[src/rtl/score_pkg.sv]
// Shared constants, FSM state type and slot geometry for the score display.
package score_pkg;

    localparam int NUM_DIGITS   = 5;
    localparam int SCORE_W      = 17;
    localparam int BCD_W        = 20;
    localparam int SCORE_MAX    = 99999;
    localparam int ROW_TOP      = 70;
    localparam int ROW_BOT      = 110;
    localparam int DIGIT_W      = 25;
    localparam int FIRST_OFFSET = 20;
    localparam int DIGIT_PITCH  = 26;

    typedef enum logic [1:0] {
        IDLE    = 2'd0,
        CONVERT = 2'd1,
        HOLD    = 2'd2
    } state_e;

    // Left edge (exclusive) of slot k; slot 0 holds the most significant digit.
    function automatic logic [9:0] slot_offset(input int first, input int pitch, input int k);
        return 10'(first + k * pitch);
    endfunction

endpackage

[src/rtl/bin2bcd_serial.sv]
// Serial double-dabble: one add-3/shift step per cycle, SCORE_W steps per start.
module bin2bcd_serial #(
    parameter int SCORE_W = 17,
    parameter int BCD_W   = 20
) (
    input  logic               clk,
    input  logic               reset,
    input  logic               start,
    input  logic [SCORE_W-1:0] bin_in,
    output logic               done,
    output logic [BCD_W-1:0]   bcd_out
);

    localparam int CNT_W = $clog2(SCORE_W + 1);

    logic [SCORE_W-1:0] sh_q, sh_d;
    logic [BCD_W-1:0]   bcd_q, bcd_d, bcd_adj, bcd_step;
    logic [CNT_W-1:0]   cnt_q, cnt_d;

    always_comb begin
        bcd_adj = bcd_q;
        for (int i = 0; i < BCD_W / 4; i++) begin
            if (bcd_q[i*4 +: 4] >= 4'd5)
                bcd_adj[i*4 +: 4] = bcd_q[i*4 +: 4] + 4'd3;
        end
        bcd_step = {bcd_adj[BCD_W-2:0], sh_q[SCORE_W-1]};

        sh_d  = sh_q;
        bcd_d = bcd_q;
        cnt_d = cnt_q;
        if (start) begin
            sh_d  = bin_in;
            bcd_d = '0;
            cnt_d = CNT_W'(SCORE_W);
        end else if (cnt_q != '0) begin
            sh_d  = sh_q << 1;
            bcd_d = bcd_step;
            cnt_d = cnt_q - CNT_W'(1);
        end
    end

    // done flags the final step; bcd_out is that step's result, valid alongside done.
    assign done    = (cnt_q == CNT_W'(1)) && !start;
    assign bcd_out = bcd_step;

    always_ff @(posedge clk or posedge reset) begin
        if (reset) begin
            sh_q  <= '0;
            bcd_q <= '0;
            cnt_q <= '0;
        end else begin
            sh_q  <= sh_d;
            bcd_q <= bcd_d;
            cnt_q <= cnt_d;
        end
    end

endmodule

[src/rtl/score_display_ctrl.sv]
// Score display controller: clamps and converts a binary score to BCD,
// commits it on vertical blank, and looks up the digit under the current pixel.
module score_display_ctrl #(
    parameter int NUM_DIGITS   = score_pkg::NUM_DIGITS,
    parameter int SCORE_W      = score_pkg::SCORE_W,
    parameter int FIRST_OFFSET = score_pkg::FIRST_OFFSET,
    parameter int DIGIT_PITCH  = score_pkg::DIGIT_PITCH
) (
    input  logic               clk,
    input  logic               reset,
    input  logic [SCORE_W-1:0] score_in,
    input  logic               score_valid,
    output logic               score_ready,
    input  logic               frame_start,
    input  logic [9:0]         col,
    input  logic [9:0]         row,
    output logic               busy,
    output logic               digit_valid,
    output logic [6:0]         digit_offset,
    output logic [3:0]         digit_value
);

    import score_pkg::*;

    localparam int DISP_W = 4 * NUM_DIGITS;

    state_e              state_q;
    logic [DISP_W-1:0]   pend_q, disp_q, conv_bcd;
    logic [SCORE_W-1:0]  score_clamped;
    logic                accept, conv_done;

    logic                vld_q, vld_d;
    logic [6:0]          off_q, off_d;
    logic [3:0]          val_q, val_d;
    logic [9:0]          lo;
    logic                row_in;

    assign score_ready   = (state_q != CONVERT);
    assign busy          = (state_q == CONVERT);
    assign accept        = score_valid && score_ready;
    assign score_clamped = (32'(score_in) > SCORE_MAX) ? SCORE_W'(SCORE_MAX) : score_in;

    bin2bcd_serial #(
        .SCORE_W (SCORE_W),
        .BCD_W   (DISP_W)
    ) u_conv (
        .clk     (clk),
        .reset   (reset),
        .start   (accept),
        .bin_in  (score_clamped),
        .done    (conv_done),
        .bcd_out (conv_bcd)
    );

    // In HOLD, a coincident frame_start commits the old pending before the new score converts.
    always_ff @(posedge clk or posedge reset) begin
        if (reset) begin
            state_q <= IDLE;
            pend_q  <= '0;
            disp_q  <= '0;
        end else begin
            case (state_q)
                IDLE: begin
                    if (accept) state_q <= CONVERT;
                end
                CONVERT: begin
                    if (conv_done) begin
                        pend_q  <= conv_bcd;
                        state_q <= HOLD;
                    end
                end
                HOLD: begin
                    if (frame_start) begin
                        disp_q  <= pend_q;
                        state_q <= IDLE;
                    end
                    if (accept) state_q <= CONVERT;
                end
                default: state_q <= IDLE;
            endcase
        end
    end

    // Slots never overlap, so the first hit found is the only one.
    always_comb begin
        vld_d  = 1'b0;
        off_d  = '0;
        val_d  = '0;
        lo     = '0;
        row_in = (row > 10'(ROW_TOP)) && (row <= 10'(ROW_BOT));
        for (int k = 0; k < NUM_DIGITS; k++) begin
            lo = slot_offset(FIRST_OFFSET, DIGIT_PITCH, k);
            if (!vld_d && row_in && (col > lo) && (col <= lo + 10'(DIGIT_W))) begin
                vld_d = 1'b1;
                off_d = lo[6:0];
                val_d = disp_q[(NUM_DIGITS-1-k)*4 +: 4];
            end
        end
    end

    always_ff @(posedge clk or posedge reset) begin
        if (reset) begin
            vld_q <= 1'b0;
            off_q <= '0;
            val_q <= '0;
        end else begin
            vld_q <= vld_d;
            off_q <= off_d;
            val_q <= val_d;
        end
    end

    assign digit_valid  = vld_q;
    assign digit_offset = off_q;
    assign digit_value  = val_q;

endmodule
[config.mk]
export PLATFORM = ihp-sg13g2
export DESIGN_NAME = score_display_ctrl
export DESIGN_NICKNAME = d
export VERILOG_FILES = /design/src/rtl/score_pkg.sv /design/src/rtl/bin2bcd_serial.sv /design/src/rtl/score_display_ctrl.sv
export SDC_FILE = /design/constraint.sdc
export NUM_CORES = 1
export LEC_CHECK = 0
export BUFFER_PORTS_ARGS = -buffer_cell sg13g2_buf_2
export CAP_MARGIN = 20
export CORE_ASPECT_RATIO = 1.2
export CORE_MARGIN = 17
export CORE_UTILIZATION = 40
export CTS_CLUSTER_DIAMETER = 50
export CTS_CLUSTER_SIZE = 5
export DETAILED_ROUTE_END_ITERATION = 8
export GPL_TIMING_DRIVEN = 0
export PLACE_DENSITY_LB_ADDON = 0.1
export SLEW_MARGIN = 20
export SYNTH_ARGS = -nofsm -noshare
export SYNTH_HDL_FRONTEND = slang
export SYNTH_SLANG_ARGS = --single-unit
export TNS_END_PERCENT = 1
[constraint.sdc]
create_clock -name clk -period 3.1 [get_ports clk]
set_input_delay 0.62 -clock clk [delete_from_list [all_inputs] [get_ports clk]]
set_output_delay 0.62 -clock clk [all_outputs]
set_load 0.01 [all_outputs]
==> flow_metrics.py, run 1 <==
metrics = {
    "outcome": {
        "status": "complete, but fails checks",
        "violations": "max-fanout violations",
    },
    "timing": {
        "fin_ws_ns": 1.31,
        "worstMarginPinSlew_ns": 0.384,
        "fin_crit_sh": 0.578,
        "fmax_mhz": 558,
        "final.setup.tns_ns": 0,
        "rsz0062_at_grt": "no",
        "relSlewSlack": 0.847,
        "min_period_ns": 1.79,
        "slew_violations": 0,
        "skew_ns": 0.00247,
        "hold_viol_final": 0,
        "drv_fanout": 1,
        "setup_violations": 0,
    },
    "power": {
        "power.leakage_nw": 766,
        "swShare": 0.231,
        "ir_drop_v": 0.0115,
        "power_density_nw_per_um2": 451,
        "p_int_mw": 3.57,
        "switchingPower_mw": 1.07,
        "p_clk_frac": 0.244,
        "power.total_mw": 4.64,
        "sequentialPowerShare": 0.525,
        "comb_power_share": 0.230,
    },
    "critical_path": {
        "crit_type": "reg2reg",
        "path_cells": "nor4_2 -> nand2_1 -> buf_2 -> buf_1 -> buf_4 -> buf_1 -> buf_2 -> buf_1 -> a22oi_1 -> nor2_1",
        "worstSetupStartpointType": "flop",
        "path_max_fanout": 8,
        "crit_arrival_ns": 1.96,
        "required_ns": 3.27,
        "worstSetupEndpointType": "flop",
        "timing.critical_path.mode_cell": "buf_1",
        "critical_path.slowest_cell": "nor4_2",
        "cpPeakStageDelay_ns": 0.23,
    },
    "grt": {
        "grt_max_degree": 17,
        "grt_pass1_wl_um": 25000,
        "grt_usage": 0.0664,
        "antenna_found_initial": 0,
        "grt-ovfl-total": 0,
        "grt_pass1_vias": 3851,
    },
    "clocking": {
        "cts_tree": "built",
        "postCtsSetupRepairBufs": 0,
        "cts_buffers": 17,
        "cts.reportedPaths.clkPinSlew_ns": 0.03,
        "cts_buffer_depth": 2,
        "cts_hold_buf": 0,
        "htreeDepth": 4,
        "clock-sinks": 95,
        "cts_resized": 0,
        "cts-root-buf": "buf_8",
        "clk_latency_ns": 0.29,
    },
    "floorplanning": {
        "rows": 42,
        "fp.dieW_um": 170,
        "initial_core_util": 0.412,
        "die_area_um2": 33400,
        "tapCellCount": 0,
        "core-area_um2": 21500,
        "die_h_um": 197,
        "num_io_pins": 55,
    },
    "routing": {
        "ant_nets": 0,
        "vias_per_cell": 6.18,
        "vias": 3779,
        "wl_um": 16000,
        "route.detailed.drc": 0,
        "drt_iter0_markers": 184,
        "drtPass1Iterations": 5,
        "wl_per_cell_um": 26.2,
    },
    "yosys": {
        "synth_seq_cells": 95,
        "synth_cells": 510,
        "synth-seq-area-share": 0.526,
        "synth.largest_area_cell": "dfrbpq_1",
        "yosysWarnings": 1,
        "synth_nets": 551,
        "netlist.area_leader.share": 0.526,
        "synth.distinct_cells": 31,
        "synthSimpleGateAreaFrac": 0.198,
        "synthTopCellsByArea": "dfrbpq_1 53%, mux2_1 11%, nand2_1 4.8%",
        "synth_comb_area_leader": "simple AND/OR/NAND/NOR gates",
        "synth-main-ff-cell": "dfrbpq_1",
        "synthMuxAreaShare": 0.107,
        "synth-compound-area-share": 0.0975,
        "avgSynthCellArea_um2": 17.4,
        "synth_area_um2": 8850,
        "synth-xor-area-share": 0.00820,
    },
    "cells_and_area": {
        "nets": 653,
        "drive_above_1_share": 0.152,
        "utilization": 0.479,
        "final_cells": 611,
        "n_fill_cell": 1245,
        "antenna_cells": 0,
        "area_growth_pct": 16.3,
    },
    "placed_design": {
        "pre_cts_ws_ns": 1.19,
        "io_buffers": 49,
        "place_congestion": 0.512,
        "hpwl_um": 12600,
        "placed_cells": 593,
    },
    "run": {
        "drv_cap": 0,
    },
    "worst_hold_path": {
        "hold_class": "reg2reg",
    },
}
power by group through the flow:
stage | Clock (mW) | Sequential [mW] | Combinational [mW]
after floorplan | 0 | 2.41 | 0.824
after global placement | 0 | 2.46 | 1.02
after detailed placement | 0 | 2.46 | 1.07
after CTS | 1.15 | 2.45 | 1.07
after global routing | 1.20 | 2.48 | 1.20
final | 1.13 | 2.44 | 1.07
flip-flops by register name (all words and copies together), names as in the netlist:
name and cells:
digit_offset 6, digit_valid 1, digit_value 4, disp_q 20
pend_q 20, state_q 2, u_conv.bcd_q 20, u_conv.cnt_q 5
u_conv.sh_q 17
layer usage:
metal	GRT usage	wire [um]	vias up
Metal2	0.173	8670	1676
Metal4	0.00241	538	0
Metal3	0.0986	6780	86
Metal1	-	-	2017
Metal5	0	0	-
per-stage QoR:
stage | hold WS [ns] | area [um^2]
finish | 0.298 | 10300
CTS | 0.297 | 10300
global placement | 0.283 | 9300
global route | 0.320 | 10300
detailed placement | 0.287 | 9540
floorplan | 0.269 | 8850
synth_stat cells (all sizes together), types with 2 or more instances:
| cell | n |
|---|---|
| nor2 | 40 |
| xnor2 | 5 |
| a21o | 4 |
| a21oi | 17 |
| dfrbpq | 95 |
| nor3 | 15 |
| inv | 27 |
| or2 | 4 |
| or3 | 3 |
| nand2b | 23 |
| nand2 | 60 |
| nand3 | 21 |
| a221oi | 3 |
| and4 | 4 |
| a22oi | 19 |
| mux2 | 52 |
| nor4 | 10 |
| nand4 | 5 |
| and2 | 10 |
| and3 | 2 |
| buf | 43 |
| o21ai | 45 |
logic make-up after synthesis:
group,after synthesis
AO/OA/AOI/OAI,88
XOR/XNOR,5
buffers and inverters,70
flip-flops,95
multiplexers,52
other,1
AND/OR/NAND/NOR,199
area by class of cell:
cell class / count / area [um^2] / area share
multi-input combinational: 344 / 3630 / 0.352
clock buffer: 17 / 749 / 0.0728
sequential: 95 / 4650 / 0.452
clock inverter: 1 / 5.44 / 0.000529
timing repair buffer: 83 / 691 / 0.0671
tie: 1 / 7.26 / 0.000705
inverter: 27 / 147 / 0.0143
buffer: 43 / 415 / 0.0403
cell usage in the layout (no fill, tap or decap), types with 2 or more instances in the layout:
cell,n
nor3_1,14
o21ai_1,45
nor4_2,4
nand3_1,21
buf_2,63
nand4_1,5
nor2_1,40
mux2_1,52
inv_1,28
nand2_1,59
a221oi_1,3
or2_1,4
a22oi_1,19
dfrbpq_1,95
nor4_1,6
buf_4,4
and3_1,2
nand2b_1,23
and2_1,10
or3_1,3
and4_1,4
buf_1,56
buf_16,16
a21oi_1,17
xnor2_1,5
buf_8,4
a21o_1,4
final timing paths:
path / to / from / slack [ns] / depth (start not counted)
worst min-delay path: u_conv.sh_q[0]$_DFFE_PP0P_ / u_conv.sh_q[0]$_DFFE_PP0P_ / 0.30 / 2
max in group asynchronous: u_conv.cnt_q[0]$_DFFE_PP0P_ / reset / 1.67 / 6
worst max-delay path: u_conv.bcd_q[9]$_DFFE_PP0P_ / u_conv.cnt_q[0]$_DFFE_PP0P_ / 1.31 / 10
worst min register to register: u_conv.sh_q[0]$_DFFE_PP0P_ / u_conv.sh_q[0]$_DFFE_PP0P_ / 0.30 / 2
worst max register to register: u_conv.bcd_q[9]$_DFFE_PP0P_ / u_conv.cnt_q[0]$_DFFE_PP0P_ / 1.31 / 10
min in group asynchronous: u_conv.bcd_q[1]$_DFFE_PP0P_ / reset / 0.89 / 4
worst max-delay path, delay by kind of cell, from the launching register on:
| family | cells | cell delay, ns |
|---|---|---|
| AOI/OAI and AO/OA | 1 | 0.13 |
| and+or+nand+nor | 3 | 0.37 |
| buffers and inverters | 6 | 0.94 |
| DFF | 1 | 0.22 |
Power figures use the tool's default switching activity.
==> inputs of run 2 (changes only) <==
ABC_AREA = 1   (was not set)
clock period = 1.8 ns   (was 3.1 ns; I/O delays follow)
==> run 2 against run 1 <==
- combinational power increased by 56%
- the run still ends with max-fanout violations unresolved
- core utilization rose by 0.88 points
- clock skew increased by 0.0019 ns
- critical endpoint is now u_conv.sh_q[15]$_DFFE_PP0P_
- fmax grew 20%
==> flow_metrics.py, run 2 <==
metrics = {
    "power": {
        "power.leakage_nw": 719,
        "ir_drop_v": 0.0131,
        "power_density_nw_per_um2": 783,
        "power.total_mw": 7.91,
        "sequentialPowerShare": 0.545,
        "swShare": 0.233,
        "p_clk_frac": 0.244,
        "switchingPower_mw": 1.84,
        "p_int_mw": 6.06,
        "comb_power_share": 0.211,
    },
    "yosys": {
        "yosysWarnings": 1,
        "synth-seq-area-share": 0.541,
        "synth-xor-area-share": 0.0152,
        "avgSynthCellArea_um2": 15.6,
        "synthMuxAreaShare": 0.0169,
        "synth-main-ff-cell": "dfrbpq_1",
        "synth.most_common_cell": "nand2_1",
        "synth.distinct_cells": 27,
        "synth_area_um2": 8600,
        "synth-compound-area-share": 0.108,
        "synthTopCellsByArea": "dfrbpq_1 54%, nand2_1 10%, o21ai_1 6.6%",
        "synth.largest_area_cell": "dfrbpq_1",
        "synth_nets": 594,
        "synth_cells": 553,
        "synthSimpleGateAreaFrac": 0.244,
        "netlist.area_leader.share": 0.541,
        "synth_common_cells": "124 x nand2_1, 95 x dfrbpq_1, 63 x o21ai_1",
        "synth_seq_cells": 95,
        "synth_comb_area_leader": "simple AND/OR/NAND/NOR gates",
    },
    "routing": {
        "route.detailed.drc": 0,
        "vias": 3823,
        "ant_nets": 0,
        "drtPass1Iterations": 4,
        "wl_um": 15600,
        "vias_per_cell": 5.80,
        "wl_per_cell_um": 23.6,
        "drt_iter0_markers": 246,
    },
    "clocking": {
        "htreeDepth": 4,
        "clk_latency_ns": 0.29,
        "cts_resized": 0,
        "clock-sinks": 95,
        "cts-root-buf": "buf_8",
        "cts_buffers": 17,
        "cts_buffer_depth": 2,
        "postCtsSetupRepairBufs": 0,
        "cts_tree": "built",
        "cts_hold_buf": 0,
        "cts.reportedPaths.clkPinSlew_ns": 0.03,
    },
    "timing": {
        "slew_violations": 0,
        "worstMarginPinSlew_ns": 0.324,
        "relSlewSlack": 0.871,
        "hold_viol_final": 0,
        "min_period_ns": 1.49,
        "rsz0062_at_grt": "no",
        "setup_violations": 0,
        "fmax_mhz": 669,
        "drv_fanout": 1,
        "fin_crit_sh": 0.830,
        "skew_ns": 0.00440,
    },
    "critical_path": {
        "path_max_fanout": 8,
        "r2r_start": "u_conv.cnt_q[0]$_DFFE_PP0P_",
        "r2r_cells": 12,
        "worstSetupStartpointType": "flop",
        "crit_type": "reg2reg",
        "crit_arrival_ns": 1.66,
        "r2r_end": "u_conv.sh_q[15]$_DFFE_PP0P_",
        "r2r_slack_ns": 0.31,
        "required_ns": 1.96,
        "worstSetupEndpointType": "flop",
    },
    "floorplanning": {
        "core-area_um2": 20700,
        "tapCellCount": 0,
        "fp.dieW_um": 168,
        "die_h_um": 195,
        "die_area_um2": 32700,
        "num_io_pins": 55,
        "rows": 41,
        "initial_core_util": 0.416,
    },
    "cells_and_area": {
        "antenna_cells": 0,
        "drive_above_1_share": 0.159,
        "final_common_cell": "nand2_1",
        "final_cells": 659,
        "layout_common_cells": "124 x nand2_1, 95 x dfrbpq_1, 63 x o21ai_1",
        "nets": 701,
        "top_regs": "disp_q (20), pend_q (20), u_conv.bcd_q (20)",
        "utilization": 0.488,
        "area_growth_pct": 17.3,
    },
    "placed_design": {
        "placed_cells": 641,
        "io_buffers": 53,
        "hpwl_um": 12600,
        "place_congestion": 0.517,
    },
    "grt": {
        "grt_pass1_vias": 3921,
        "antenna_found_initial": 0,
        "grt_usage": 0.0672,
        "grt-ovfl-total": 0,
        "grt_max_degree": 17,
        "grt_pass1_wl_um": 25200,
    },
    "run": {
        "drv_cap": 0,
    },
    "outcome": {
        "status": "complete, but fails checks",
        "violations": "max-fanout violations",
    },
    "worst_hold_path": {
        "hold_path.startpoint": "score_in[6]",
        "whs_endpoint": "u_conv.sh_q[6]$_DFFE_PP0P_",
        "hold_class": "in2reg",
        "hold_depth": 3,
    },
}
-- run 2: how the worst max path moves through the flow --
stage | startpoint | end | slack [ns] | depth (start not counted)
after CTS | u_conv.cnt_q[0]$_DFFE_PP0P_ | u_conv.bcd_q[1]$_DFFE_PP0P_ | 0.27 | 13
final | u_conv.cnt_q[0]$_DFFE_PP0P_ | u_conv.sh_q[15]$_DFFE_PP0P_ | 0.31 | 12
after global routing | u_conv.cnt_q[0]$_DFFE_PP0P_ | u_conv.bcd_q[1]$_DFFE_PP0P_ | 0.15 | 13
after detailed placement | score_valid | u_conv.sh_q[15]$_DFFE_PP0P_ | 0.19 | 10
after global placement | reset | state_q[0]$_DFFE_PP0P_ | -0.04 | 2
after floorplan | reset | digit_offset[1]$_DFF_PP0_ | 0.40 | 1
-- run 2: kinds of logic after synthesis --
| logic type | Yosys count |
|---|---|
| muxes | 8 |
| xor gates and xnor gates | 9 |
| and+or+nand+nor | 263 |
| buffers and inverters | 78 |
| other | 1 |
| AOI/OAI and AO/OA | 99 |
| DFF | 95 |
-- run 2: power by group through the flow --
stage / clock, mW / sequential (mW) / combinational (mW)
floorplan: 0 / 4.26 / 1.24
global placement: 0 / 4.33 / 1.57
detailed placement: 0 / 4.34 / 1.68
CTS: 1.97 / 4.31 / 1.69
global route: 2.05 / 4.37 / 1.91
finish: 1.93 / 4.31 / 1.67
-- run 2: metal layers --
| layer | vias to the layer above | GRT usage | wire length [um] |
|---|---|---|---|
| Metal5 | - | 0 | 0 |
| Metal4 | 0 | 0 | 357 |
| Metal3 | 51 | 0.0988 | 6280 |
| Metal2 | 1688 | 0.179 | 8920 |
| Metal1 | 2084 | - | - |
-- run 2: worst max-delay path, stage by stage (launching register included) --
cell and delay, ns:
dfrbpq_1 0.18, inv_1 0.04, nand2_2 0.06, nor2_2 0.07
nand2_2 0.07, nor2_2 0.12, nand2_2 0.07, buf_8 0.08
buf_1 0.19, buf_4 0.14, buf_1 0.18, nor2_1 0.10
a21oi_1 0.05
-- run 2: stage by stage --
step           area (um^2)  hold WS (ns)  setup WS (ns)  TNS [ns]
2_1_floorplan         8600         0.267          0.402         0
3_3_place_gp          9080         0.279        -0.0413     -1.44
3_5_place_dp          9340         0.282          0.190         0
4_1_cts              10100         0.232          0.270         0
5_1_grt              10100         0.234          0.149         0
6_report             10100         0.244          0.306         0
-- run 2: area by class of cell --
type	count	area, um^2
Buffer	22	318
Tie cell	1	7.26
Multi-Input combinational cell	379	3300
Timing Repair Buffer	88	735
Clock inverter	1	5.44
Clock buffer	17	749
Fill cell	1227	10600
Sequential cell	95	4650
Inverter	56	325
==> inputs of run 3 (changes only) <==
ABC_AREA = 0   (was 1)
clock period = 1.3 ns   (was 1.8 ns; I/O delays follow)
==> run 3 against run 2 <==
- routed wire length increased by 6.7%
- the flow still finishes with violations (max-fanout violations)
- clock-buffer cell count stayed put
- final area is 6.2% higher
==> flow_metrics.py, run 3 (synthesized netlist as in run 1, its figures left out) <==
metrics = {
    "floorplanning": {
        "initial_core_util": 0.412,
        "tapCellCount": 0,
        "rows": 42,
        "die_area_um2": 33400,
        "core-area_um2": 21500,
        "num_io_pins": 55,
        "fp.dieW_um": 170,
        "die_h_um": 197,
    },
    "cells_and_area": {
        "area_growth_pct": 21.0,
        "final_cells": 626,
        "multi_input_area_um2": 3640,
        "final_common_cell": "dfrbpq_1",
        "top_regs": "disp_q (20), pend_q (20), u_conv.bcd_q (20)",
        "nets": 668,
        "drive_above_1_share": 0.187,
        "n_fill_cell": 1232,
        "regArea_um2": 4660,
        "antenna_cells": 0,
        "layout_common_cells": "90 x dfrbpq_1, 64 x buf_2, 58 x nand2_1",
    },
    "grt": {
        "grt_usage": 0.0691,
        "grt-ovfl-total": 0,
        "grt_max_degree": 17,
        "antenna_found_initial": 0,
        "grt_pass1_wl_um": 26000,
        "grt_pass1_vias": 3991,
    },
    "timing": {
        "setup_violations": 0,
        "fin_crit_sh": 0.957,
        "slew_violations": 0,
        "holdWs_ns": 0.138,
        "rsz0062_at_grt": "yes",
        "relSlewSlack": 0.851,
        "skew_ns": 0.00259,
        "worstMarginPinSlew_ns": 0.374,
        "hold_viol_final": 0,
        "fmax_mhz": 804,
        "min_period_ns": 1.24,
        "drv_fanout": 1,
    },
    "power": {
        "ir_drop_v": 0.0161,
        "power_density_nw_per_um2": 1070,
        "power.leakage_nw": 745,
    },
    "clocking": {
        "cts-root-buf": "buf_8",
        "clock-sinks": 95,
        "cts_tree": "built",
        "cts_hold_buf": 0,
        "cts.reportedPaths.clkPinSlew_ns": 0.03,
        "cts_buffers": 17,
        "clk_latency_ns": 0.29,
        "htreeDepth": 4,
        "cts_buffer_depth": 2,
    },
    "critical_path": {
        "critical_path.slowest_cell": "dfrbpq_2",
        "worstSetupStartpointType": "flop",
        "crit_arrival_ns": 1.42,
        "path_max_fanout": 8,
        "cpPeakStageDelay_ns": 0.18,
        "worstSetupEndpointType": "flop",
        "required_ns": 1.48,
        "path_cells": "nand2b_1 -> buf_8 -> and2_2 -> nor4_2 -> buf_1 -> nand2_2 -> buf_4 -> buf_16 -> mux2_1",
        "path_buf_inv": 4,
        "critPathTopFamily": "simple AND/OR/NAND/NOR gates",
        "crit_type": "reg2reg",
    },
    "run": {
        "drv_cap": 0,
    },
    "routing": {
        "vias_per_cell": 6.25,
        "ant_nets": 0,
        "drt_iter0_markers": 175,
        "drtPass1Iterations": 4,
        "wl_per_cell_um": 26.5,
        "route.detailed.drc": 0,
        "wl_um": 16600,
        "vias": 3912,
    },
    "outcome": {
        "violations": "max-fanout violations",
        "status": "complete, but fails checks",
    },
    "placed_design": {
        "placed_cells": 594,
        "io_buffers": 49,
        "hpwl_um": 12800,
        "place_congestion": 0.518,
    },
    "worst_hold_path": {
        "hold_class": "in2reg",
    },
}
## run 3: changes by cell type in the layout (fill, tap and decap cells not counted), moves of 6 or more
cell,delta
nand2_1,-66
mux2_1,+44
inv_1,-25
nor2_1,-18
o21ai_1,-18
buf_1,+14
a22oi_1,+10
buf_2,+10
nand2b_1,+9
nand3_1,-9
and2_1,+8
a21oi_1,-7
nor2_2,-6
## run 3: area by class of cell
type | count | share of cell area
timing repair buffer | 101 | 0.102
inverter | 27 | 0.0139
tie | 1 | 0.000677
clock buffer | 17 | 0.0699
multi-input combinational | 344 | 0.339
sequential | 95 | 0.435
buffer | 40 | 0.0386
clock inverter | 1 | 0.000508
## run 3: final timing paths
path | start | slack [ns] | endpoint | depth (start not counted)
setup / recovery | state_q[1]$_DFFE_PP0P_ | 0.06 | pend_q[19]$_DFFE_PP0P_ | 9
hold / removal | score_in[1] | 0.14 | u_conv.sh_q[1]$_DFFE_PP0P_ | 3
setup reg to reg | state_q[1]$_DFFE_PP0P_ | 0.06 | pend_q[19]$_DFFE_PP0P_ | 9
hold reg to reg | u_conv.sh_q[0]$_DFFE_PP0P_ | 0.30 | u_conv.sh_q[0]$_DFFE_PP0P_ | 2
max in group asynchronous | reset | 0.23 | pend_q[11]$_DFFE_PP0P_ | 6
min in group asynchronous | reset | 0.53 | digit_value[2]$_DFF_PP0_ | 4
## run 3: report_power, final
part | switching (mW) | internal (mW)
logic | 1.41 | 1.50
clock network | 0.859 | 1.84
registers | 0.368 | 5.46
total | 2.64 | 8.81
## run 3: metrics by stage
step / setup WS [ns] / utilization / power (mW) / area [um^2] / TNS (ns)
global placement: -0.441 / 0.433 / 8.29 / 9300 / -37.68
global route: -0.0123 / 0.499 / 12.0 / 10700 / -0.0186
detailed placement: -0.499 / 0.445 / 8.42 / 9550 / -14.93
floorplan: 0.00229 / - / 7.71 / 8850 / 0
finish: 0.0558 / 0.499 / 11.4 / 10700 / 0
CTS: -0.0523 / 0.489 / 11.3 / 10500 / -0.385
## run 3: worst reg2reg max path, stage delays in order, from the launching register on
cell and delay, ns:
dfrbpq_2 0.18, nand2b_1 0.11, buf_8 0.10, and2_2 0.09
nor4_2 0.14, buf_1 0.12, nand2_2 0.08, buf_4 0.11
buf_16 0.08, mux2_1 0.12
## run 3: per-layer routing
metal   share of wire  GRT usage  vias up  wire length, um
Metal5              0          0        -                0
Metal4          0.033    0.00321        0              549
Metal3           0.42      0.102       84             6970
Metal2           0.55      0.180     1778             9070
Metal1              -          -     2050                -
## run 3: what timing repair did
item / in CTS / in global routing
setup buffers: 14 / 6
resized for setup: 25 / 32
pin swaps: 3 / 4
cloned: 0 / 0
endpoints found under the setup margin: 50 / 50
hold endpoints to repair: 0 / 0
